$ cat src/rtl/lpddr2_avl_arbiter_pkg.sv
// Shared types and helpers for the LPDDR2 Avalon-MM arbiter.
// Contents: FSM state enum, read-tag record, round-robin pick function.
// The tag fields are sized for the largest supported configuration
// (8 ports, burstcount up to 8 bits) so that the package stays
// parameter-free. Narrower configurations leave the upper bits at zero.
package lpddr2_avl_arb_pkg;

    localparam int TAG_PORT_W  = 3;
    localparam int TAG_BEATS_W = 8;
    localparam int MAX_PORTS   = 8;

    typedef enum logic [1:0] {
        IDLE    = 2'd0,
        CMD     = 2'd1,
        WR_DATA = 2'd2
    } arb_state_t;

    typedef struct packed {
        logic [TAG_PORT_W-1:0]  port;
        logic [TAG_BEATS_W-1:0] beats;
    } tag_t;

    typedef struct packed {
        logic                  found;
        logic [TAG_PORT_W-1:0] idx;
    } pick_t;

    // Search starts at ptr and wraps at nports; the first eligible port wins.
    // ptr < nports and k < nports keep the sum below 2*nports, so a single
    // conditional subtract replaces a modulo.
    function automatic pick_t rr_pick(input logic [MAX_PORTS-1:0]  elig,
                                      input logic [TAG_PORT_W-1:0] ptr,
                                      input logic [3:0]            nports);
        pick_t      res;
        logic [3:0] idx;
        res.found = 1'b0;
        res.idx   = '0;
        for (int k = 0; k < MAX_PORTS; k++) begin
            idx = {1'b0, ptr} + 4'(k);
            if (idx >= nports) idx = idx - nports;
            if (!res.found && (4'(k) < nports) && elig[idx[TAG_PORT_W-1:0]]) begin
                res.found = 1'b1;
                res.idx   = idx[TAG_PORT_W-1:0];
            end
        end
        return res;
    endfunction

endpackage

$ cat src/rtl/lpddr2_avl_tag_fifo.sv
// Synchronous FIFO holding the read tags of commands in flight.
// Ports:
//   i_clk, i_rst_n        clock, synchronous active-low reset
//   i_push, i_push_data   write side (ignored when full)
//   i_pop                 drop the head entry (ignored when empty)
//   o_head                head entry, combinational
//   o_full, o_empty       occupancy flags
// Push and pop in the same cycle are both honoured.
module lpddr2_avl_tag_fifo #(
    parameter int DEPTH = 4,
    parameter int WIDTH = 11
) (
    input  logic             i_clk,
    input  logic             i_rst_n,
    input  logic             i_push,
    input  logic [WIDTH-1:0] i_push_data,
    input  logic             i_pop,
    output logic [WIDTH-1:0] o_head,
    output logic             o_full,
    output logic             o_empty
);
    localparam int AW = $clog2(DEPTH);

    logic [WIDTH-1:0] r_mem [DEPTH];
    logic [AW:0]      r_wr_ptr;
    logic [AW:0]      r_rd_ptr;
    logic             w_wr_en;
    logic             w_rd_en;

    // Pointers carry one extra wrap bit to tell full from empty.
    assign o_empty = (r_wr_ptr == r_rd_ptr);
    assign o_full  = (r_wr_ptr[AW] != r_rd_ptr[AW]) &&
                     (r_wr_ptr[AW-1:0] == r_rd_ptr[AW-1:0]);
    assign w_wr_en = i_push && !o_full;
    assign w_rd_en = i_pop && !o_empty;
    assign o_head  = r_mem[r_rd_ptr[AW-1:0]];

    always_ff @(posedge i_clk) begin
        if (!i_rst_n) begin
            r_wr_ptr <= '0;
            r_rd_ptr <= '0;
        end else begin
            if (w_wr_en) r_wr_ptr <= r_wr_ptr + 1'b1;
            if (w_rd_en) r_rd_ptr <= r_rd_ptr + 1'b1;
        end
    end

    always_ff @(posedge i_clk) begin
        if (w_wr_en) r_mem[r_wr_ptr[AW-1:0]] <= i_push_data;
    end

endmodule

$ cat src/rtl/lpddr2_avl_arbiter.sv
// N-port Avalon-MM arbiter in front of the LPDDR2 controller avl_0 port.
// Round-robin grant, multi-beat write bursts, in-order read-return routing.
// Ports (client i occupies slice i of every packed s_* bus):
//   clk_clk, reset_reset_n            clock, synchronous active-low reset
//   s_read/s_write/s_address/...      client command inputs
//   s_waitrequest_n, s_readdatavalid  per-client accept and read-beat strobes
//   s_readdata                        read data broadcast to all clients
//   m_*                               controller-side Avalon master
//   err_orphan                        sticky: read beat with nothing outstanding
module lpddr2_avl_arbiter
    import lpddr2_avl_arb_pkg::*;
#(
    parameter int  NUM_PORTS       = 2,
    parameter int  ADDR_W          = 27,
    parameter int  DATA_W          = 32,
    parameter int  BURST_W         = 4,
    parameter int  MAX_OUTSTANDING = 4,
    localparam int BE_W            = DATA_W / 8
) (
    input  logic                           clk_clk,
    input  logic                           reset_reset_n,
    input  logic [NUM_PORTS-1:0]           s_read,
    input  logic [NUM_PORTS-1:0]           s_write,
    input  logic [NUM_PORTS*ADDR_W-1:0]    s_address,
    input  logic [NUM_PORTS*DATA_W-1:0]    s_writedata,
    input  logic [NUM_PORTS*BE_W-1:0]      s_byteenable,
    input  logic [NUM_PORTS*BURST_W-1:0]   s_burstcount,
    output logic [NUM_PORTS-1:0]           s_waitrequest_n,
    output logic [NUM_PORTS-1:0]           s_readdatavalid,
    output logic [DATA_W-1:0]              s_readdata,
    output logic                           m_read,
    output logic                           m_write,
    output logic                           m_beginbursttransfer,
    output logic [ADDR_W-1:0]              m_address,
    output logic [DATA_W-1:0]              m_writedata,
    output logic [BE_W-1:0]                m_byteenable,
    output logic [BURST_W-1:0]             m_burstcount,
    input  logic                           m_waitrequest_n,
    input  logic                           m_readdatavalid,
    input  logic [DATA_W-1:0]              m_readdata,
    output logic                           err_orphan
);
    arb_state_t            r_state;
    logic [TAG_PORT_W-1:0] r_grant;
    logic [TAG_PORT_W-1:0] r_rr_ptr;
    logic [BURST_W-1:0]    r_beats_left;
    logic [BURST_W-1:0]    r_rd_cnt;
    logic                  r_err_orphan;

    logic                  w_g_read, w_g_write;
    logic [ADDR_W-1:0]     w_g_addr;
    logic [DATA_W-1:0]     w_g_wdata;
    logic [BE_W-1:0]       w_g_be;
    logic [BURST_W-1:0]    w_g_bc, w_g_beats;
    logic                  w_g_is_rd, w_g_is_wr;
    logic [MAX_PORTS-1:0]  w_elig;
    pick_t                 w_pick;
    logic                  w_active, w_accept;
    logic [TAG_PORT_W-1:0] w_next_ptr;
    tag_t                  w_push_tag, w_head;
    logic                  w_fifo_full, w_fifo_empty;
    logic                  w_push, w_rd_hit, w_rd_last;

    always_comb begin
        w_g_read  = 1'b0;
        w_g_write = 1'b0;
        w_g_addr  = '0;
        w_g_wdata = '0;
        w_g_be    = '0;
        w_g_bc    = '0;
        for (int i = 0; i < NUM_PORTS; i++) begin
            if (r_grant == TAG_PORT_W'(i)) begin
                w_g_read  = s_read[i];
                w_g_write = s_write[i];
                w_g_addr  = s_address[i*ADDR_W +: ADDR_W];
                w_g_wdata = s_writedata[i*DATA_W +: DATA_W];
                w_g_be    = s_byteenable[i*BE_W +: BE_W];
                w_g_bc    = s_burstcount[i*BURST_W +: BURST_W];
            end
        end
    end

    assign w_g_beats = (w_g_bc == '0) ? BURST_W'(1) : w_g_bc;
    assign w_g_is_wr = w_g_write;
    assign w_g_is_rd = w_g_read && !w_g_write;

    // A full tag FIFO blocks new reads only; writes keep flowing.
    always_comb begin
        w_elig = '0;
        for (int i = 0; i < NUM_PORTS; i++) begin
            w_elig[i] = s_write[i] || (s_read[i] && !w_fifo_full);
        end
    end

    assign w_pick     = rr_pick(w_elig, r_rr_ptr, 4'(NUM_PORTS));
    assign w_next_ptr = (r_grant == TAG_PORT_W'(NUM_PORTS - 1)) ? '0 : r_grant + 1'b1;

    assign w_active             = (r_state != IDLE);
    assign m_read               = (r_state == CMD) && w_g_is_rd;
    assign m_write              = w_active && w_g_is_wr;
    assign m_beginbursttransfer = (r_state == CMD) && (m_read || m_write);
    assign m_address            = w_active ? w_g_addr  : '0;
    assign m_writedata          = w_active ? w_g_wdata : '0;
    assign m_byteenable         = w_active ? w_g_be    : '0;
    assign m_burstcount         = w_active ? w_g_beats : '0;
    assign w_accept             = m_waitrequest_n && (m_read || m_write);

    assign w_push           = w_accept && m_read;
    assign w_push_tag.port  = r_grant;
    assign w_push_tag.beats = TAG_BEATS_W'(w_g_beats);
    assign w_rd_hit         = m_readdatavalid && !w_fifo_empty;
    assign w_rd_last        = (TAG_BEATS_W'(r_rd_cnt) + TAG_BEATS_W'(1)) == w_head.beats;
    assign s_readdata       = w_rd_hit ? m_readdata : '0;
    assign err_orphan       = r_err_orphan;

    always_comb begin
        s_waitrequest_n = '0;
        s_readdatavalid = '0;
        for (int i = 0; i < NUM_PORTS; i++) begin
            s_waitrequest_n[i] = w_active && (r_grant == TAG_PORT_W'(i)) && m_waitrequest_n;
            s_readdatavalid[i] = w_rd_hit && (w_head.port == TAG_PORT_W'(i));
        end
    end

    lpddr2_avl_tag_fifo #(
        .DEPTH (MAX_OUTSTANDING),
        .WIDTH ($bits(tag_t))
    ) u_tag_fifo (
        .i_clk       (clk_clk),
        .i_rst_n     (reset_reset_n),
        .i_push      (w_push),
        .i_push_data (w_push_tag),
        .i_pop       (w_rd_hit && w_rd_last),
        .o_head      (w_head),
        .o_full      (w_fifo_full),
        .o_empty     (w_fifo_empty)
    );

    always_ff @(posedge clk_clk) begin
        if (!reset_reset_n) begin
            r_state      <= IDLE;
            r_grant      <= '0;
            r_rr_ptr     <= '0;
            r_beats_left <= '0;
            r_rd_cnt     <= '0;
            r_err_orphan <= 1'b0;
        end else begin
            case (r_state)
                IDLE: begin
                    if (w_pick.found) begin
                        r_grant <= w_pick.idx;
                        r_state <= CMD;
                    end
                end
                CMD: begin
                    if (w_accept) begin
                        if (m_write && (w_g_beats != BURST_W'(1))) begin
                            r_beats_left <= w_g_beats - BURST_W'(1);
                            r_state      <= WR_DATA;
                        end else begin
                            r_rr_ptr <= w_next_ptr;
                            r_state  <= IDLE;
                        end
                    end else if (!w_g_read && !w_g_write) begin
                        // Client withdrew its request before acceptance.
                        r_state <= IDLE;
                    end
                end
                WR_DATA: begin
                    if (w_accept) begin
                        r_beats_left <= r_beats_left - BURST_W'(1);
                        if (r_beats_left == BURST_W'(1)) begin
                            r_rr_ptr <= w_next_ptr;
                            r_state  <= IDLE;
                        end
                    end
                end
                default: r_state <= IDLE;
            endcase

            if (w_rd_hit) r_rd_cnt <= w_rd_last ? '0 : r_rd_cnt + BURST_W'(1);
            if (m_readdatavalid && w_fifo_empty) r_err_orphan <= 1'b1;
        end
    end

endmodule

$ cat config.mk
export PLATFORM = ihp-sg13g2
export DESIGN_NAME = lpddr2_avl_arbiter
export DESIGN_NICKNAME = d
export VERILOG_FILES = /design/src/rtl/lpddr2_avl_arbiter_pkg.sv /design/src/rtl/lpddr2_avl_tag_fifo.sv /design/src/rtl/lpddr2_avl_arbiter.sv
export SDC_FILE = /design/constraint.sdc
export NUM_CORES = 1
export LEC_CHECK = 0
export BUFFER_PORTS_ARGS = -buffer_cell sg13g2_buf_2
export CORE_MARGIN = 20
export CORE_UTILIZATION = 41
export DETAILED_ROUTE_END_ITERATION = 8
export GPL_ROUTABILITY_DRIVEN = 0
export GPL_TIMING_DRIVEN = 0
export PLACE_DENSITY = 0.88
export SYNTH_ARGS = -nofsm -noshare
export SYNTH_HDL_FRONTEND = slang
export SYNTH_SLANG_ARGS = --single-unit
$ cat constraint.sdc
create_clock -name clk_clk -period 1.3 [get_ports clk_clk]
set_clock_uncertainty 0.05 [all_clocks]
set_input_delay 0.13 -clock clk_clk [delete_from_list [all_inputs] [get_ports clk_clk]]
set_output_delay 0.13 -clock clk_clk [all_outputs]
set_load 0.02 [all_outputs]
$ cat ihp-sg13g2_excerpts/config.mk
# Some lines of ihp-sg13g2/config.mk
# The design's config.mk overrides what is set with ?=.
export DONT_USE_CELLS += \
sg13g2_lgcp_1 \
sg13g2_sighold \
sg13g2_slgcp_1 \
sg13g2_dfrbp_2
export CORE_MARGIN ?= 17.5
export PLACE_DENSITY ?= 0.65
export MIN_ROUTING_LAYER    ?= Metal2
export MAX_ROUTING_LAYER    ?= Metal5
$ cat ihp-sg13g2_excerpts/tech.lef
# Some lines of ihp-sg13g2/lef/sg13g2_tech.lef
LAYER Metal1
  TYPE ROUTING ;
  DIRECTION HORIZONTAL ;
  PITCH 0.42 ;
  WIDTH 0.16 ;
END Metal1
LAYER Metal2
  TYPE ROUTING ;
  DIRECTION VERTICAL ;
  PITCH 0.48 ;
  WIDTH 0.20 ;
END Metal2
LAYER Metal3
  TYPE ROUTING ;
  DIRECTION HORIZONTAL ;
  PITCH 0.42 ;
  WIDTH 0.20 ;
END Metal3
LAYER Metal4
  TYPE ROUTING ;
  DIRECTION VERTICAL ;
  PITCH 0.48 ;
  WIDTH 0.20 ;
END Metal4
LAYER Metal5
  TYPE ROUTING ;
  DIRECTION HORIZONTAL ;
  PITCH 0.42 ;
  WIDTH 0.20 ;
END Metal5
# Some lines of ihp-sg13g2/lef/sg13g2_stdcell.lef
SITE CoreSite
  CLASS CORE ;
  SIZE 0.48 BY 3.78 ;
END CoreSite
$ cat ihp-sg13g2_excerpts/setRC.tcl
# Some lines of ihp-sg13g2/setRC.tcl
# Resistance in kohm and capacitance in pF, per um of wire. Final timing uses extracted values instead.
set_layer_rc -layer Metal2 -resistance 2.53519E-03 -capacitance 1.69121E-04
set_layer_rc -layer Metal3 -resistance 1.54329E-03 -capacitance 1.82832E-04
set_layer_rc -layer Metal4 -resistance 6.31424E-04 -capacitance 1.66454E-04
set_layer_rc -layer Metal5 -resistance 6.84051E-04 -capacitance 8.57431E-05
set_wire_rc -signal -resistance 2.07259E-03 -capacitance 1.73072E-04
set_wire_rc -clock -resistance 2.48603E-03 -capacitance 1.44812E-04
$ cat ihp-sg13g2_excerpts/cells.lib
/* An excerpt, not the whole library; the values are those that the flow read. Cells: for some kinds
   of gate, the type with the most total area after synthesis of the first run. It also covers part
   of the worst setup path after synthesis of the first run. Some of that path's arcs have their
   delay table, in full. Where several tables fit an arc's edges, the slowest sets its delay; tables
   that set no delay on this path are left out. The other tables are samples, cut to their first
   index points. Everything else is left out. */
/* ihp-sg13g2/lib/sg13g2_stdcell_typ_1p20V_25C.lib */
library (sg13g2_stdcell_typ_1p20V_25C) {
  delay_model : table_lookup;
  capacitive_load_unit (1,pf);
  leakage_power_unit : "1pW";
  time_unit : "1ns";
  voltage_unit : "1V";
  nom_temperature : 25;
  nom_voltage : 1.2;
  operating_conditions (sg13g2_stdcell_typ_1p20V_25C) {
    process : 1;
    temperature : 25;
    voltage : 1.2;
  }
  power_lut_template (POWER_7x7ds1) {
    variable_1 : input_transition_time;
    variable_2 : total_output_net_capacitance;
  }
  lu_table_template (TIMING_DELAY_7x7ds1) {
    variable_1 : input_net_transition;
    variable_2 : total_output_net_capacitance;
  }
  power_lut_template (passive_POWER_7x1ds1) {
    variable_1 : input_transition_time;
  }
  cell (sg13g2_a21oi_1) {
    area : 9.072;
    cell_leakage_power : 114.477;
    pin (Y) {
      direction : "output";
      function : "!((A1*A2)+B1)";
      internal_power () {
        related_pin : "B1";
        rise_power (POWER_7x7ds1) {
          index_1 ("0.0186, 0.0966");
          index_2 ("0.001, 0.0234");
          values ( \
            "0.00220478, 0.00264468", \
            "0.00214634, 0.00240001" \
          );
        }
      }
    }
    pin (A1) {
      direction : "input";
      capacitance : 0.00301392;
    }
    pin (A2) {
      direction : "input";
      capacitance : 0.00304949;
    }
    pin (B1) {
      direction : "input";
      capacitance : 0.00287829;
    }
  }
  cell (sg13g2_a22oi_1) {
    area : 10.8486;
    pin (Y) {
      direction : "output";
      function : "!((A1*A2)+(B1*B2))";
      timing () {
        related_pin : "B1";
        timing_sense : negative_unate;
        timing_type : combinational;
        when : "(A1 * !A2)";
        cell_fall (TIMING_DELAY_7x7ds1) {
          index_1 ("0.0186, 0.0966, 0.174, 0.3294, 0.6408, 1.263, 2.5074");
          index_2 ("0.001, 0.0234, 0.039, 0.0648, 0.108, 0.18, 0.3");
          values ( \
            "0.0392895, 0.132523, 0.196442, 0.30198, 0.478713, 0.772767, 1.26256", \
            "0.0650739, 0.169775, 0.234439, 0.340291, 0.517098, 0.811561, 1.30114", \
            "0.0807496, 0.201356, 0.269038, 0.376183, 0.553323, 0.847641, 1.33809", \
            "0.101953, 0.253105, 0.329126, 0.443632, 0.624518, 0.919581, 1.40981", \
            "0.129183, 0.333669, 0.427206, 0.559187, 0.756708, 1.06264, 1.55541", \
            "0.164868, 0.452975, 0.575339, 0.742205, 0.976654, 1.3183, 1.8381", \
            "0.213162, 0.613124, 0.787726, 1.0131, 1.31454, 1.73101, 2.32556" \
          );
        }
      }
    }
    pin (A1) {
      direction : "input";
      capacitance : 0.00310361;
    }
    pin (A2) {
      direction : "input";
      capacitance : 0.00309569;
    }
    pin (B1) {
      direction : "input";
      capacitance : 0.00303787;
    }
    pin (B2) {
      direction : "input";
      capacitance : 0.00301539;
    }
  }
  cell (sg13g2_and2_1) {
    area : 9.072;
    cell_leakage_power : 137.61;
    pin (X) {
      direction : "output";
      function : "(A*B)";
    }
    pin (A) {
      direction : "input";
      capacitance : 0.00254256;
    }
    pin (B) {
      direction : "input";
      capacitance : 0.00253612;
    }
  }
  cell (sg13g2_buf_4) {
    area : 14.5152;
    pin (X) {
      direction : "output";
      function : "A";
      timing () {
        related_pin : "A";
        timing_sense : positive_unate;
        timing_type : combinational;
        cell_fall (TIMING_DELAY_7x7ds1) {
          index_1 ("0.0186, 0.0966, 0.174, 0.3294, 0.6408, 1.263, 2.5074");
          index_2 ("0.001, 0.0936, 0.156, 0.2592, 0.432, 0.72, 1.2");
          values ( \
            "0.0624446, 0.126646, 0.162059, 0.219971, 0.3164, 0.47678, 0.744084", \
            "0.0998451, 0.165055, 0.200625, 0.258456, 0.354944, 0.515315, 0.782426", \
            "0.124525, 0.191821, 0.227359, 0.285247, 0.381483, 0.541902, 0.809068", \
            "0.159644, 0.231784, 0.267445, 0.325087, 0.421314, 0.581694, 0.848629", \
            "0.206049, 0.287523, 0.324136, 0.381138, 0.476863, 0.636349, 0.903047", \
            "0.260422, 0.356317, 0.393672, 0.451581, 0.546171, 0.704788, 0.970741", \
            "0.316414, 0.433542, 0.476436, 0.536923, 0.632485, 0.792146, 1.05667" \
          );
        }
      }
    }
    pin (A) {
      direction : "input";
      capacitance : 0.00370215;
    }
  }
  cell (sg13g2_dfrbpq_1) {
    area : 48.9888;
    cell_leakage_power : 510.516;
    pin (Q) {
      direction : "output";
      function : "IQ";
    }
    pin (CLK) {
      direction : "input";
      capacitance : 0.00276968;
      internal_power () {
        rise_power (passive_POWER_7x1ds1) {
          index_1 ("0.0186, 0.0966, 0.174");
          values ( \
            "0.0110468, 0.0106605, 0.0106869" \
          );
        }
      }
    }
    pin (D) {
      direction : "input";
      capacitance : 0.00141962;
    }
    pin (RESET_B) {
      direction : "input";
      capacitance : 0.00508666;
    }
    ff (IQ,IQN) {
      clear : "RESET_B'";
      clocked_on : "CLK";
      next_state : "D";
    }
  }
  cell (sg13g2_mux2_1) {
    area : 18.144;
    cell_leakage_power : 246.339;
    pin (X) {
      direction : "output";
      function : "(!S*A0)+(S*A1)";
    }
    pin (A0) {
      direction : "input";
      capacitance : 0.00278055;
    }
    pin (A1) {
      direction : "input";
      capacitance : 0.00288461;
    }
    pin (S) {
      direction : "input";
      capacitance : 0.00505031;
    }
  }
  cell (sg13g2_mux4_1) {
    area : 38.1024;
    pin (X) {
      direction : "output";
      function : "(A0*(!S0*!S1))+(A1*(S0*!S1))+(A2*(!S0*S1))+(A3*(S0*S1))";
      timing () {
        related_pin : "S0";
        timing_sense : negative_unate;
        timing_type : combinational;
        when : "(A2 * !A3 * S1)";
        cell_fall (TIMING_DELAY_7x7ds1) {
          index_1 ("0.0186, 0.0966, 0.174, 0.3294, 0.6408, 1.263, 2.5074");
          index_2 ("0.001, 0.0234, 0.039, 0.0648, 0.108, 0.18, 0.3");
          values ( \
            "0.194835, 0.275779, 0.316005, 0.376246, 0.473544, 0.633285, 0.898353", \
            "0.234428, 0.315231, 0.355565, 0.416041, 0.513167, 0.672991, 0.938279", \
            "0.259685, 0.3404, 0.380296, 0.440952, 0.538142, 0.697789, 0.963171", \
            "0.296848, 0.377372, 0.417106, 0.477745, 0.574825, 0.734406, 0.999884", \
            "0.352369, 0.433161, 0.472763, 0.533236, 0.630368, 0.789764, 1.05485", \
            "0.432988, 0.514317, 0.554269, 0.61458, 0.711835, 0.871289, 1.13639", \
            "0.545097, 0.628162, 0.66899, 0.729649, 0.827378, 0.987331, 1.25271" \
          );
        }
      }
    }
    pin (A0) {
      direction : "input";
      capacitance : 0.0027824;
    }
    pin (A1) {
      direction : "input";
      capacitance : 0.00275974;
    }
    pin (A2) {
      direction : "input";
      capacitance : 0.00278105;
    }
    pin (A3) {
      direction : "input";
      capacitance : 0.00284281;
    }
    pin (S0) {
      direction : "input";
      capacitance : 0.00824878;
    }
    pin (S1) {
      direction : "input";
      capacitance : 0.00501805;
    }
  }
  cell (sg13g2_nand2b_1) {
    area : 9.072;
    cell_leakage_power : 128.618;
    pin (Y) {
      direction : "output";
      function : "!(!A_N*B)";
    }
    pin (A_N) {
      direction : "input";
      capacitance : 0.00224218;
    }
    pin (B) {
      direction : "input";
      capacitance : 0.00302537;
    }
  }
}
### After elaboration in Yosys (flattened, before gate mapping)

Memories as Yosys holds them, arrays and structs flattened. A register that Yosys moved wholly into a read port is not among the register bits.
Cells that the tools add are included.

| storage, ports and cells | value |
|---|---|
| register bits | 23 |
| output and inout port bits | 107 |
| RAM bits | 28 |
| bits of input ports | 174 |
| word-level logic and storage cells | 129 |
| memories kept | 1 |

Memories:

| name | words | width | rd ports | clocked after Yosys merged registers in | wr ports | RTL line | RTL |
|---|---|---|---|---|---|---|---|
| u_tag_fifo.r_mem | 4 | 7 | 1 | 1 | 1 | lpddr2_avl_tag_fifo.sv:24 | `logic [WIDTH-1:0] r_mem [DEPTH];` |

| cells by class | value |
|---|---|
| reductions and logical operators | 41 |
| order comparisons | 4 |
| equality and inequality tests | 17 |
| mux-type cells | 48 |
| add/sub/neg operators | 10 |

Operator list:

| operator | number |
|---|---|
| $mux 32 | 4 |
| $mux 27 | 3 |
| $mux 4 | 13 |
| $logic_and 1x1->1 | 23 |
| $mux 3 | 7 |
| $mux 2 | 8 |
| $ne 2x2->1 const B | 5 |
| $add 3x1->3 const B | 3 |
| $eq 5x8->1 | 1 |
| $lt 3x4->1 const B | 2 |
| $mux 1 | 8 |
| $pmux 4 s2 | 1 |
| $reduce_and 4->1 | 2 |
| $sub 4x1->4 const B | 2 |
| $bmux 1 s3 | 2 |
| $eq 3x1->1 const B | 2 |
| $logic_not 3->1 | 2 |
| $pmux 2 s3 | 1 |
| $pmux 3 s2 | 1 |
| $sub 3x2->3 const B | 2 |
| $add 4x1->5 const B | 1 |
| $logic_not 1->1 | 5 |
| $reduce_and 5->1 | 1 |
| $add 3x1->4 const B | 1 |
| other kinds (17) | 20 |

### Longest topological paths before layout

Gate-level depths: netlist of the first run.

| depth | value |
|---|---|
| word-level depth | 13 |
| gate-level depth with buffers | 10 |
| mapped depth without buffers | 6 |

### Cells and area by module

Synthesis of the first run repeated with hierarchy kept, for this count alone.

| unflattened totals | value |
|---|---|
| cells, all modules | 576 |
| area total of the unflattened synthesis | 8625.5 µm² |

By module, submodules not included:

| module | instances | area an instance (µm²) | seq. area each (µm²) | cells each |
|---|---|---|---|---|
| lpddr2_avl_arbiter | 1 | 4370.7 | 685.8 | 427 |
| lpddr2_avl_tag_fifo | 1 | 4254.8 | 2547.4 | 149 |

### Worst setup path after synthesis of the first run

OpenSTA, ideal clock, no wires.

| timing path | value |
|---|---|
| path kind | reg2reg |
| from | reg (tool-made name) |
| to | reg u_tag_fifo.r_rd_ptr[2] |
| period minus slack after synthesis | 1.407 ns |
| buffers on the path | 2 |
| data arrival time | 1.236 ns |
| setup time | 0.122 ns |
| path slack | -0.107 ns |
| required time | 1.128 ns |
| cell stages (with the launch flop) | 9 |
| cells stage by stage | dfrbpq_1 -> buf_16 -> mux4_1 -> mux2_1 -> a22oi_1 -> or3_1 -> buf_4 -> nor3_1 -> mux2_1 |

RTL lines:

| element | RTL line | RTL |
|---|---|---|
| to (signal assigned) | lpddr2_avl_tag_fifo.sv:44 | `if (w_rd_en) r_rd_ptr <= r_rd_ptr + 1'b1;` |
| to (decl) | lpddr2_avl_tag_fifo.sv:26 | `logic [AW:0] r_rd_ptr;` |

### Worst setup path after layout of the first run

| timing path | value |
|---|---|
| from | reg r_grant[0] |
| to | reg r_rr_ptr[0] |

| on the way | value |
|---|---|
| cells in the longest elaborated chain, start to end | 10 |
| elaborated cells between the ends (all ways) | 29 |
| classes of those cells | add/sub (1); eq/ne (5); mux (13); reduce/logical (10) |

Ends and longest elaborated chain:

| element | RTL line | RTL |
|---|---|---|
| from (decl) | lpddr2_avl_arbiter.sv:44 | `logic [TAG_PORT_W-1:0] r_grant;` |
| from (signal assigned) | lpddr2_avl_arbiter.sv:151 | `r_grant <= w_pick.idx;` |
| branches (longest 10 deep; another with $reduce_and 5->1) | n/a |  |
| to (signal assigned) | lpddr2_avl_arbiter.sv:161 | `r_rr_ptr <= w_next_ptr;` |
| to (signal assigned) | lpddr2_avl_arbiter.sv:173 | `r_rr_ptr <= w_next_ptr;` |
| to (decl) | lpddr2_avl_arbiter.sv:45 | `logic [TAG_PORT_W-1:0] r_rr_ptr;` |

Parallel ways; which one is timed is not known. The select of a mux whose other input is x is not followed.
A chain may end at the register's enable or synchronous reset.

### The excerpt's cells in the synthesized netlist of the first run

Instances and area:

| cell type | number | area of all instances (µm²) |
|---|---|---|
| dfrbpq_1 | 43 | 2106.5 |
| a21oi_1 | 83 | 753.0 |
| nand2b_1 | 65 | 589.7 |
| mux2_1 | 25 | 453.6 |
| and2_1 | 45 | 408.2 |
| mux4_1 | 5 | 190.5 |
| buf_4 | 5 | 72.6 |
| a22oi_1 | 2 | 21.7 |
| other types (28) | 245 | 2175.5 |
| all cells | 518 | 6771.3 |

### Slew, load and delay along the worst setup path after synthesis of the first run

OpenSTA, ideal clock, no wires.

| launch | value |
|---|---|
| path kind | reg2reg |
| launch clock arrival | 0.0000 ns |

Arc by arc:

| cell type | pins | transitions | input transition (ns) | load capacitance (pF) | cell delay (ns) |
|---|---|---|---|---|---|
| dfrbpq_1 | CLK->Q | rise->rise | 0.0000 | 0.0173 | 0.1948 |
| buf_16 | A->X | rise->rise | 0.0798 | 0.0547 | 0.0963 |
| mux4_1 | S0->X | rise->fall | 0.0301 | 0.0101 | 0.2335 |
| mux2_1 | S->X | fall->rise | 0.0601 | 0.0032 | 0.1400 |
| a22oi_1 | B1->Y | rise->fall | 0.0337 | 0.0026 | 0.0510 |
| or3_1 | A->X | fall->fall | 0.0542 | 0.0036 | 0.1538 |
| buf_4 | A->X | fall->fall | 0.0360 | 0.0145 | 0.0802 |
| nor3_1 | B->Y | fall->rise | 0.0268 | 0.0051 | 0.1104 |
| mux2_1 | S->X | rise->fall | 0.1052 | 0.0014 | 0.1756 |

| end of the path | value |
|---|---|
| data arrival time | 1.2357 ns |
| required time | 1.1283 ns |
| path slack | -0.1074 ns |

==> run metrics, run 1 <==
status complete, but fails checks; failing checks setup timing; Setup crit start kind flip-flop; Routed Antenna Nets 0; cell area after layout 14300 sq um; global routing's busiest layer Metal2; Compound-Gate Fraction of Synth Area 15.9%; multi-input logic area 4810 sq um; Post-Route Setup TNS -22.95 ns; most instantiated cells after synthesis a21oi_1, nand2_1, nand2b_1; Ant. Diodes 0; Top Ports 281; r2r setup slk -0.32 ns; Leak 352 nW; DIE HEIGHT 169 microns; clock latency on the worst-skew pair 0.24 ns; post-synthesis sequential area ratio 31.1%; detailed-route via count 6465; Tot Pwr 5.11 mW; Fill cells 309; placed instance area 9830 sq um; Max Slew Vio Count 0; Syn Area/Cell 13.1 sq um; Seq. cell area 2120 sq um; crit path capture type flip-flop; VDD IR-drop max 4.68 mV; leading area contributor after synthesis dfrbpq_1; # DRC 0; Maximum Capacitance Violations 0; WL final 40.0 mm; slew margin rel. 88.0%; final hold vios 0; Crit Path Max Fanout 5; gr usage total 15.5%; clock root buffer buf_4; post-synthesis mux area share 9.51%; largest family of logic cells by synthesized area simple AND/OR/NAND/NOR gates; average wire per standard cell 41.6 microns; maximum clock path buffer count 2; dpl hpwl 20.4 mm; GR Overflow Total 0; P&R area growth vs syn 112%; PnR worst setup slack -0.323 ns; Worst-path clk slew 0.05 ns; top_reg_cell synth dfrbpq_1; hold_ws 0.0454 ns; first-pass GRT wire length 47.1 mm; Core Rows 33; Reg2Reg Depth 13; Worst-Margin Slew 0.301 ns; vias per cell 6.73; core area 16000 sq um; H-tree depth 3; CTS Buf Count 9; GR Layer Usage Metal2 37.6%; initial core utilization 42.4%; CTS tree done; post-synthesis register bit count 43; RSZ-0062 raised after global routing true; share of layout cells above drive strength 1 57.6%; synth warn 1; minimum clock period 1.62 ns; synthesized area 6770 sq um; tapcell count 0; Hold Path Cell Cnt 3; Peak Freq 616 MHz; Die ar. 28400 sq um; worst reg2reg endpoint r_rr_ptr[0]; Hold EP err_orphan; Clock Sink Count 43; post-synthesis cell type count 36; WS Path Type flip-flop to flip-flop; XOR/XNOR Fraction of Synth Area 2.79%; Metal4 usage 2.97%; Setup-failing EPs final 146; synth top area cells dfrbpq_1, a21oi_1, nand2b_1; pins over their fanout limit 0; fin cells 960; RR Startpoint r_grant[0]; Pre-antenna DRT Iters 4; critical path required time 1.36 ns; Metal3 usage 23.4%; DRT iter0 DRCs 807; WP data arrival 1.69 ns; die width 169 microns; largest net degree at the start of global routing 9; placed cells 868; simple-gate share of the synthesized area 32.5%; critical hold path startpoint m_readdatavalid; Cell Pwr Density 357 nW/um^2; initial antenna violation count 0; IO buf count 279; Mapped Cells 518; vias in the first global route 5703; count leader, synth a21oi_1; nets 1131; post-route clock period utilization 125%; Worst Hold Class primary input to flip-flop; Yosys top cell area share 31.1%
[layout make-up]
class | instances | area share (%)
Clock inverter | 5 | 0.190
Clock buffer | 9 | 0.912
Inverter | 13 | 0.582
Tie cell | 43 | 2.18
Multi-Input combinational cell | 414 | 33.5
Buffer | 39 | 6.68
Timing Repair Buffer | 394 | 41.1
Sequential cell | 43 | 14.8
[where the power goes]
part / total [mW] / internal [mW] / switching [mW]
Sequential: 1.96 / 1.91 / 0.0566
Combinational: 2.53 / 1.39 / 1.14
Clock: 0.615 / 0.267 / 0.348
Total: 5.11 / 3.56 / 1.55
[kinds of logic after synthesis]
| group | after synthesis |
|---|---|
| compound gates | 115 |
| xor+xnor | 13 |
| other cells | 1 |
| mux | 30 |
| buf+inv | 60 |
| simple gates | 256 |
| flops | 43 |
[stage by stage]
step	setup WS, ns	util [%]
detailed placement	-0.735	61.5
global placement	-0.172	60.2
CTS	-0.187	82.9
finish	-0.323	89.6
floorplan	-0.0361	-
global route	-0.372	89.6
[worst max path at each step]
stage                                       from  depth (start not counted)         endpoint  slack (ns)
after floorplan                        flip-flop                          8        flip-flop       -0.04
after global placement                r_grant[0]                          7  m_byteenable[2]       -0.17
after detailed placement              r_grant[0]                         11  m_byteenable[2]       -0.73
after CTS                 u_tag_fifo.r_wr_ptr[1]                         10    s_readdata[3]       -0.19
after global routing                  r_grant[0]                         13      r_rr_ptr[0]       -0.37
final                                 r_grant[0]                         13      r_rr_ptr[0]       -0.32
[sequential cells by signal (all words and copies together), names as in the netlist, named ones only]
| name | flops |
|---|---|
| u_tag_fifo.r_mem | 20 |
| r_beats_left | 4 |
| r_rd_cnt | 4 |
| r_rr_ptr | 3 |
| u_tag_fifo.r_rd_ptr | 3 |
| u_tag_fifo.r_wr_ptr | 3 |
| r_state | 2 |
| err_orphan | 1 |
| r_grant | 1 |
[cell usage in the layout (no fill, tap or decap), types with 3 or more instances in the layout]
cell and instances:
a21o_1 3, nand2_2 60, mux4_1 5, xnor2_1 10
nand3b_1 3, buf_16 35, dfrbpq_1 35, buf_1 63
nand3_1 8, a21oi_1 15, nor2b_2 3, xor2_1 3
and2_1 39, buf_8 119, nand2b_2 5, and3_1 4
nand2_1 20, mux2_1 21, nor2_2 7, nor3_1 6
o21ai_1 23, inv_1 15, a21oi_2 69, nor2_1 19
dfrbpq_2 8, nand2b_1 60, nor3_2 6, mux2_2 4
buf_4 16, and2_2 6, buf_2 209, tiehi 43
[worst max-delay path, cell delays in order, from the launching register on]
cell,delay [ns]
dfrbpq_2,0.21
buf_8,0.09
buf_16,0.08
buf_8,0.07
nor3_2,0.10
a21o_1,0.14
buf_1,0.10
buf_2,0.10
a21oi_2,0.06
o21ai_1,0.11
buf_2,0.14
buf_1,0.09
and3_1,0.12
nor3_2,0.04
[per-layer routing]
layer	up-vias	routed length, microns
Metal5	-	157
Metal1	2595	-
Metal2	3099	16800
Metal4	21	6060
Metal3	750	17000
[repair_timing]
item | 4_1_cts | 5_1_grt
gates resized for setup | 342 | 114
pin swaps | 101 | 76
endpoints found under the setup margin | 140 | 147
cloned | 0 | 0
setup buffers | 54 | 43
hold buffers | 0 | 0
Note: power is estimated with default switching activity, not from simulation.
==> run 2: changes to the inputs <==
--- a/config.mk
+++ b/config.mk
@@ -12,6 +12,7 @@
 export GPL_ROUTABILITY_DRIVEN = 0
 export GPL_TIMING_DRIVEN = 0
 export PLACE_DENSITY = 0.88
+export SETUP_SLACK_MARGIN = 0.3
 export SYNTH_ARGS = -nofsm -noshare
 export SYNTH_HDL_FRONTEND = slang
 export SYNTH_SLANG_ARGS = --single-unit
==> run 2 against run 1 <==
Effect of this change: the flow now stops in global routing (5_1_grt); synthesized area is the same; synthesized cell count is the same.
==> run metrics, run 2 <==
clock root buffer buf_4; dpl hpwl 20.9 mm; count leader, synth a21oi_1; Yosys top cell area share 31.1%; leading area contributor after synthesis dfrbpq_1; most instantiated cells after synthesis a21oi_1, nand2_1, nand2b_1; largest family of logic cells by synthesized area simple AND/OR/NAND/NOR gates; synth top area cells dfrbpq_1, a21oi_1, nand2b_1; Exit stage global routing (5_1_grt); IO buf count 279; synthesized area 6770 sq um; Core Rows 33; Compound-Gate Fraction of Synth Area 15.9%; synth warn 1; H-tree depth 3; Crit. endpoint post-GRT repair u_tag_fifo.r_mem[2][1]$_DFFE_PP_/D; Clock Sink Count 43; worst endpoint type sequential cell input; largest net degree at the start of global routing 9; Mapped Cells 518; top_reg_cell synth dfrbpq_1; initial core utilization 42.4%; Top Ports 281; Tool Error [ERROR DPL-0038] Utilization greater than 100%, impossible to legalize; placed cells 868; CTS Buf Count 9; status stopped before the end; simple-gate share of the synthesized area 32.5%; die width 169 microns; post-synthesis mux area share 9.51%; post-synthesis register bit count 43; cts hold-fix bufs 0; post-synthesis cell type count 36; XOR/XNOR Fraction of Synth Area 2.79%; DIE HEIGHT 169 microns; post-synthesis sequential area ratio 31.1%; maximum clock path buffer count 2; Syn Area/Cell 13.1 sq um
==> run 2: cell counts after synthesis <==
No cell type changed its count.
==> run 2: logic make-up after synthesis <==
family                    after synthesis
DFF                                    43
other                                   1
xor gates and xnor gates               13
muxes                                  30
AOI/OAI and AO/OA                     115
buffers and inverters                  60
and+or+nand+nor                       256
==> run 2: metrics by stage <==
step / setup WS [ns] / hold slack, ns / cell area (sq um) / TNS [ns]
floorplan: -0.0361 / 0.200 / 7710 / -0.262
global placement: -0.120 / 0.223 / 10200 / -2.93
detailed placement: -0.355 / 0.230 / 10500 / -30.65
CTS: -0.207 / 0.0256 / 14600 / -13.68
==> run 2: repair_timing <==
| action | in CTS |
|---|---|
| pin swaps | 93 |
| setup endpoints to repair | 148 |
| setup buffers | 70 |
| resized for setup | 339 |
==> run 3: changes to the inputs <==
--- a/config.mk
+++ b/config.mk
@@ -7,12 +7,11 @@
 export LEC_CHECK = 0
 export BUFFER_PORTS_ARGS = -buffer_cell sg13g2_buf_2
 export CORE_MARGIN = 20
-export CORE_UTILIZATION = 41
+export CORE_UTILIZATION = 40
 export DETAILED_ROUTE_END_ITERATION = 8
 export GPL_ROUTABILITY_DRIVEN = 0
 export GPL_TIMING_DRIVEN = 0
-export PLACE_DENSITY = 0.88
-export SETUP_SLACK_MARGIN = 0.3
+export PLACE_DENSITY_LB_ADDON = 0.15
 export SYNTH_ARGS = -nofsm -noshare
 export SYNTH_HDL_FRONTEND = slang
 export SYNTH_SLANG_ARGS = --single-unit
==> constraint.sdc (replaced) <==
create_clock -name clk_clk -period 1.69 [get_ports clk_clk]
set_clock_uncertainty 0.05 [all_clocks]
set_input_delay 0.169 -clock clk_clk [delete_from_list [all_inputs] [get_ports clk_clk]]
set_output_delay 0.169 -clock clk_clk [all_outputs]
set_load 0.02 [all_outputs]
==> run 3 against run 2 <==
Effect of this change: the flow now finishes without violations.
==> run metrics, run 3 (synthesis results as in run 1) <==
pins over their fanout limit 0; H-tree depth 3; status completed; Leak 427 nW; IO buf count 279; Ant. Diodes 0; tapcell count 0; clock latency on the worst-skew pair 0.23 ns; Worst-Margin Slew 0.309 ns; Routed Antenna Nets 0; average wire per standard cell 26.8 microns; # DRC 0; PnR worst setup slack 0.0309 ns; max reg flops 20; Clock Sink Count 43; Top Ports 281; VDD IR-drop max 4.46 mV; nets 1073; GR Overflow Total 0; commonest non-fill, non-tap cell in the layout buf_2; Setup crit start kind flip-flop; initial core utilization 41.9%; RSZ-0062 raised after global routing true; Post-Route Setup TNS 0 ns; dpl hpwl 20.8 mm; P&R area growth vs syn 54.9%; CTS Buf Count 9; detailed-route via count 4791; post-route clock period utilization 98.2%; final hold vios 0; Maximum Capacitance Violations 0; WS Path Type flip-flop to flip-flop; Fill cells 887; CTS tree done; crit path capture type flip-flop; critical path required time 1.75 ns; Peak Freq 603 MHz; DRT iter0 DRCs 236; initial antenna violation count 0; vias in the first global route 4702; clock root buffer buf_4; Max Slew Vio Count 0; Core Rows 33; Pre-antenna DRT Iters 4; slew margin rel. 87.7%; WP data arrival 1.72 ns; largest net degree at the start of global routing 9; most frequent cells in the layout buf_2, nand2_1, a21oi_1; Worst-path clk slew 0.05 ns; DIE HEIGHT 170 microns; Setup-failing EPs final 0; gr usage total 11.0%; Crit Path Max Fanout 2; Cell Pwr Density 289 nW/um^2; die width 170 microns; vias per cell 5.31; core area 16200 sq um; Worst Hold Class primary input to flip-flop; Die ar. 28900 sq um; DP Worst Slack -0.357 ns; first-pass GRT wire length 35.2 mm; maximum clock path buffer count 2; WL final 24.2 mm; final core occ 64.9%; minimum clock period 1.66 ns; share of layout cells above drive strength 1 38.5%
run 3: what timing repair did:
item                                    in CTS  in global routing
endpoints found under the setup margin      93                 83
resized for setup                           44                 28
hold buffers                                 0                  0
setup buffers                                2                 19
endpoints found under the hold margin        0                  0
pin swaps                                    2                  8
run 3: worst paths after layout:
kind / slack (ns) / cells after the start / startpoint / to
min: 0.08 / 3 / m_readdatavalid / err_orphan
max: 0.03 / 19 / u_tag_fifo.r_wr_ptr[1] / err_orphan
max reg2reg: 0.03 / 19 / u_tag_fifo.r_wr_ptr[1] / err_orphan
min reg2reg: 0.24 / 2 / err_orphan / err_orphan
run 3: power by group:
part,switching (mW),total (mW),internal [mW]
combinational,0.549,1.10,0.547
clock,0.238,0.443,0.205
sequential,0.0267,1.50,1.47
total,0.814,3.03,2.22
run 3: layout make-up:
cell class,count,area (sq um),area share [%]
buffer,46,541,5.15
clock buffer,9,131,1.25
clock inverter,5,27.2,0.259
inverter,13,70.8,0.675
multi-input combinational,414,4140,39.4
sequential,43,2120,20.2
tie,43,312,2.98
timing repair buffer,329,3160,30.1
run 3: worst max-delay path, stage by stage, from the launching register on:
cell	delay, ns
dfrbpq_1	0.20
buf_8	0.08
xnor2_1	0.11
nand3b_1	0.14
buf_1	0.09
buf_1	0.06
buf_1	0.06
buf_1	0.06
buf_1	0.06
buf_1	0.06
buf_1	0.06
buf_1	0.06
buf_1	0.06
buf_1	0.06
buf_1	0.06
buf_1	0.06
buf_1	0.06
inv_1	0.03
a21oi_1	0.06
nor2_1	0.05
run 3: layer usage:
| metal | up-vias | global-route usage [%] | wire [microns] |
|---|---|---|---|
| Metal3 | 156 | 17.1 | 10700 |
| Metal1 | 2474 | - | - |
| Metal5 | - | 0 | 4 |
| Metal2 | 2159 | 28.3 | 12700 |
| Metal4 | 2 | 0 | 732 |
run 3: metrics by stage:
step,hold slack [ns],total power [mW],cells,cell area [sq um]
2_1_floorplan,0.212,2.09,560,7080
3_3_place_gp,0.224,2.46,839,9610
3_5_place_dp,0.227,2.52,868,9820
4_1_cts,0.0686,3.00,883,10200
5_1_grt,0.0606,3.18,902,10500
6_report,0.0784,3.03,902,10500
==> run 4: changes to the inputs <==
--- a/config.mk
+++ b/config.mk
@@ -5,13 +5,14 @@
 export SDC_FILE = /design/constraint.sdc
 export NUM_CORES = 1
 export LEC_CHECK = 0
+export ABC_AREA = 1
 export BUFFER_PORTS_ARGS = -buffer_cell sg13g2_buf_2
 export CORE_MARGIN = 20
 export CORE_UTILIZATION = 40
 export DETAILED_ROUTE_END_ITERATION = 8
 export GPL_ROUTABILITY_DRIVEN = 0
 export GPL_TIMING_DRIVEN = 0
-export PLACE_DENSITY_LB_ADDON = 0.15
+export PLACE_DENSITY = 0.76
 export SYNTH_ARGS = -nofsm -noshare
 export SYNTH_HDL_FRONTEND = slang
 export SYNTH_SLANG_ARGS = --single-unit
==> run 4 against run 3 <==
Effect of this change: synthesized cell count grew 8.3%; combinational power is essentially flat; non-clock buffer count increased by 8; flip-flop and latch count stayed put; design area is 4.3% lower; wire length up 4.6%; die area shrank 4.2%; via count rose by 8.0%; largest cell class unchanged.
==> run metrics, run 4 <==
P_int 2.15 mW; initial core utilization 41.9%; maximum clock path buffer count 2; XOR/XNOR Fraction of Synth Area 2.27%; synth top area cells dfrbpq_1, nand2_1, a21oi_1; final hold vios 0; crit path capture type output pin; tapcell count 0; Tot Pwr 3.05 mW; Pre-antenna DRT Iters 4; post-synthesis register bit count 43; Cell Pwr Density 304 nW/um^2; vias per cell 5.36; post-synthesis sequential area ratio 32.9%; Ant. Diodes 0; Worst Hold Class primary input to flip-flop; cell area after layout 10000 sq um; VDD IR-drop max 8.45 mV; most instantiated cells after synthesis nand2_1, a21oi_1, dfrbpq_1; critical path required time 1.47 ns; worst path cell trace xnor2_1 > nand2_2 > o21ai_1 > buf_2 > buf_4 > buf_2 > buf_4 > nor2b_1 > buf_2; Clock Sink Count 43; Maximum Capacitance Violations 0; CTS tree done; switching pwr 897 uW; peak per-stage delay on the critical path 0.21 ns; slew margin rel. 92.1%; WL final 25.3 mm; initial antenna violation count 0; gr usage total 11.9%; Die ar. 27700 sq um; Compound-Gate Fraction of Synth Area 19.9%; Worst-path clk slew 0.04 ns; minimum clock period 1.59 ns; sw frac 29.4%; status completed; Max Slew Vio Count 0; Peak Freq 630 MHz; core area 15300 sq um; CTS Buf Count 9; Comb pwr share 36.0%; Setup-failing EPs final 0; first-pass GRT wire length 36.8 mm; top_reg_cell synth dfrbpq_1; Syn Area/Cell 11.4 sq um; detailed-route via count 5176; Routed Antenna Nets 0; pins over their fanout limit 0; Top Ports 281; GR Overflow Total 0; count leader, synth nand2_1; largest family of logic cells by synthesized area simple AND/OR/NAND/NOR gates; cell family with most CP delay buffers and inverters; Crit Path Max Fanout 8; Clock power frac 14.2%; Metal4 wire len 1.35 mm; Worst-Margin Slew 0.199 ns; post-route clock period utilization 93.9%; H-tree depth 3; Core Rows 32; Worst path most repeated cell buf_2; clock latency on the worst-skew pair 0.23 ns; DIE HEIGHT 166 microns; routed length on Metal3 10.5 mm; post-synthesis mux area share 0.284%; share of layout cells above drive strength 1 36.2%; Setup crit start kind flip-flop; die width 166 microns; nets 1136; average wire per standard cell 26.2 microns; commonest non-fill, non-tap cell in the layout buf_2; simple-gate share of the synthesized area 36.1%; synthesized area 6400 sq um; # DRC 0; Leak 384 nW; DRT iter0 DRCs 243; vias in the first global route 4894; post-synthesis cell type count 29; max reg flops 20; leading area contributor after synthesis dfrbpq_1; CP bufs+invs 5; largest net degree at the start of global routing 9; most frequent cells in the layout buf_2, nand2_1, a21oi_1; P&R area growth vs syn 56.9%; Yosys top cell area share 32.9%; Post-Route Setup TNS 0 ns; clock root buffer buf_4; WS Path Type flip-flop to output pin; synth warn 1; Routed Metal2 length 13.4 mm; Max stage delay cell, worst path dfrbpq_2; IO buf count 280; placed instance area 9500 sq um; WP data arrival 1.37 ns; Mapped Cells 561; dpl hpwl 22.0 mm; Sequential Power Share 49.8%
## run 4: cell count changes after synthesis, sizes merged, moves of 3 or more
cell,previous run,this run
a21oi,84,97
nor2b,5,40
and3,5,0
mux4,5,0
inv,13,39
nand2,80,181
nand2b,65,8
mux2,25,1
and2,45,0
o21ai,23,37
nor2,26,42
xnor2,10,7
buf,47,35
## run 4: worst paths after layout
check	start	endpoint	slack (ns)	cells past startpoint
setup / recovery	u_tag_fifo.r_rd_ptr[1]	s_readdata[8]	0.10	9
hold / removal	m_readdatavalid	err_orphan	0.1	3
setup reg to reg	r_grant[0]	r_beats_left[2]	0.10	11
hold reg to reg	err_orphan	err_orphan	0.24	2
## run 4: layout make-up
| class | instances | area, sq um |
|---|---|---|
| buffer | 35 | 314 |
| clock buffer | 9 | 131 |
| clock inverter | 5 | 27.2 |
| fill | 865 | 5230 |
| inverter | 39 | 230 |
| multi-input combinational | 443 | 3770 |
| sequential | 43 | 2120 |
| tie | 43 | 312 |
| timing repair buffer | 348 | 3130 |
## run 4: cell families (layout without fill, tap and decap cells)
group / after synthesis / count (layout)
other: 1 / 43
multiplexers: 1 / 1
buffers and inverters: 74 / 436
AO/OA/AOI/OAI: 138 / 138
AND/OR/NAND/NOR: 294 / 294
flip-flops: 43 / 43
XOR/XNOR: 10 / 10
## run 4: routing by layer
| metal | share of wire (%) | GRT usage [%] |
|---|---|---|
| Metal5 | 0 | 0 |
| Metal4 | 5.3 | 0.129 |
| Metal3 | 42 | 17.6 |
| Metal2 | 53 | 31.4 |
## run 4: timing repair
item,CTS,global route
hold buffers,0,0
pin swaps,5,13
setup buffers,16,20
setup endpoints to repair,74,85
endpoints found under the hold margin,0,0
resized for setup,21,25
## run 4: tightest hold or removal path: stages
cell	delay, ns
buf_2	0.06
a21oi_1	0.08
nor2_1	0.03
## run 4: stage by stage
step | std cells | worst slack, ns | utilization [%] | hold WS (ns)
finish | 965 | 0.104 | 65.7 | 0.0969
global route | 965 | -0.0354 | 65.7 | 0.0925
CTS | 948 | 0.00331 | 64.3 | 0.0853
detailed placement | 918 | -0.138 | 62.2 | 0.227
global placement | 883 | 0.202 | 60.5 | 0.217
floorplan | 603 | 0.346 | - | 0.205
## run 4: power groups by stage
| stage | registers (mW) | logic [mW] | clock network, mW |
|---|---|---|---|
| 5_1_grt | 1.52 | 1.19 | 0.490 |
| 3_3_place_gp | 1.53 | 0.971 | 0 |
| 6_report | 1.52 | 1.10 | 0.434 |
| 2_1_floorplan | 1.53 | 0.570 | 0 |
| 3_5_place_dp | 1.54 | 1.03 | 0 |
| 4_1_cts | 1.52 | 1.06 | 0.449 |
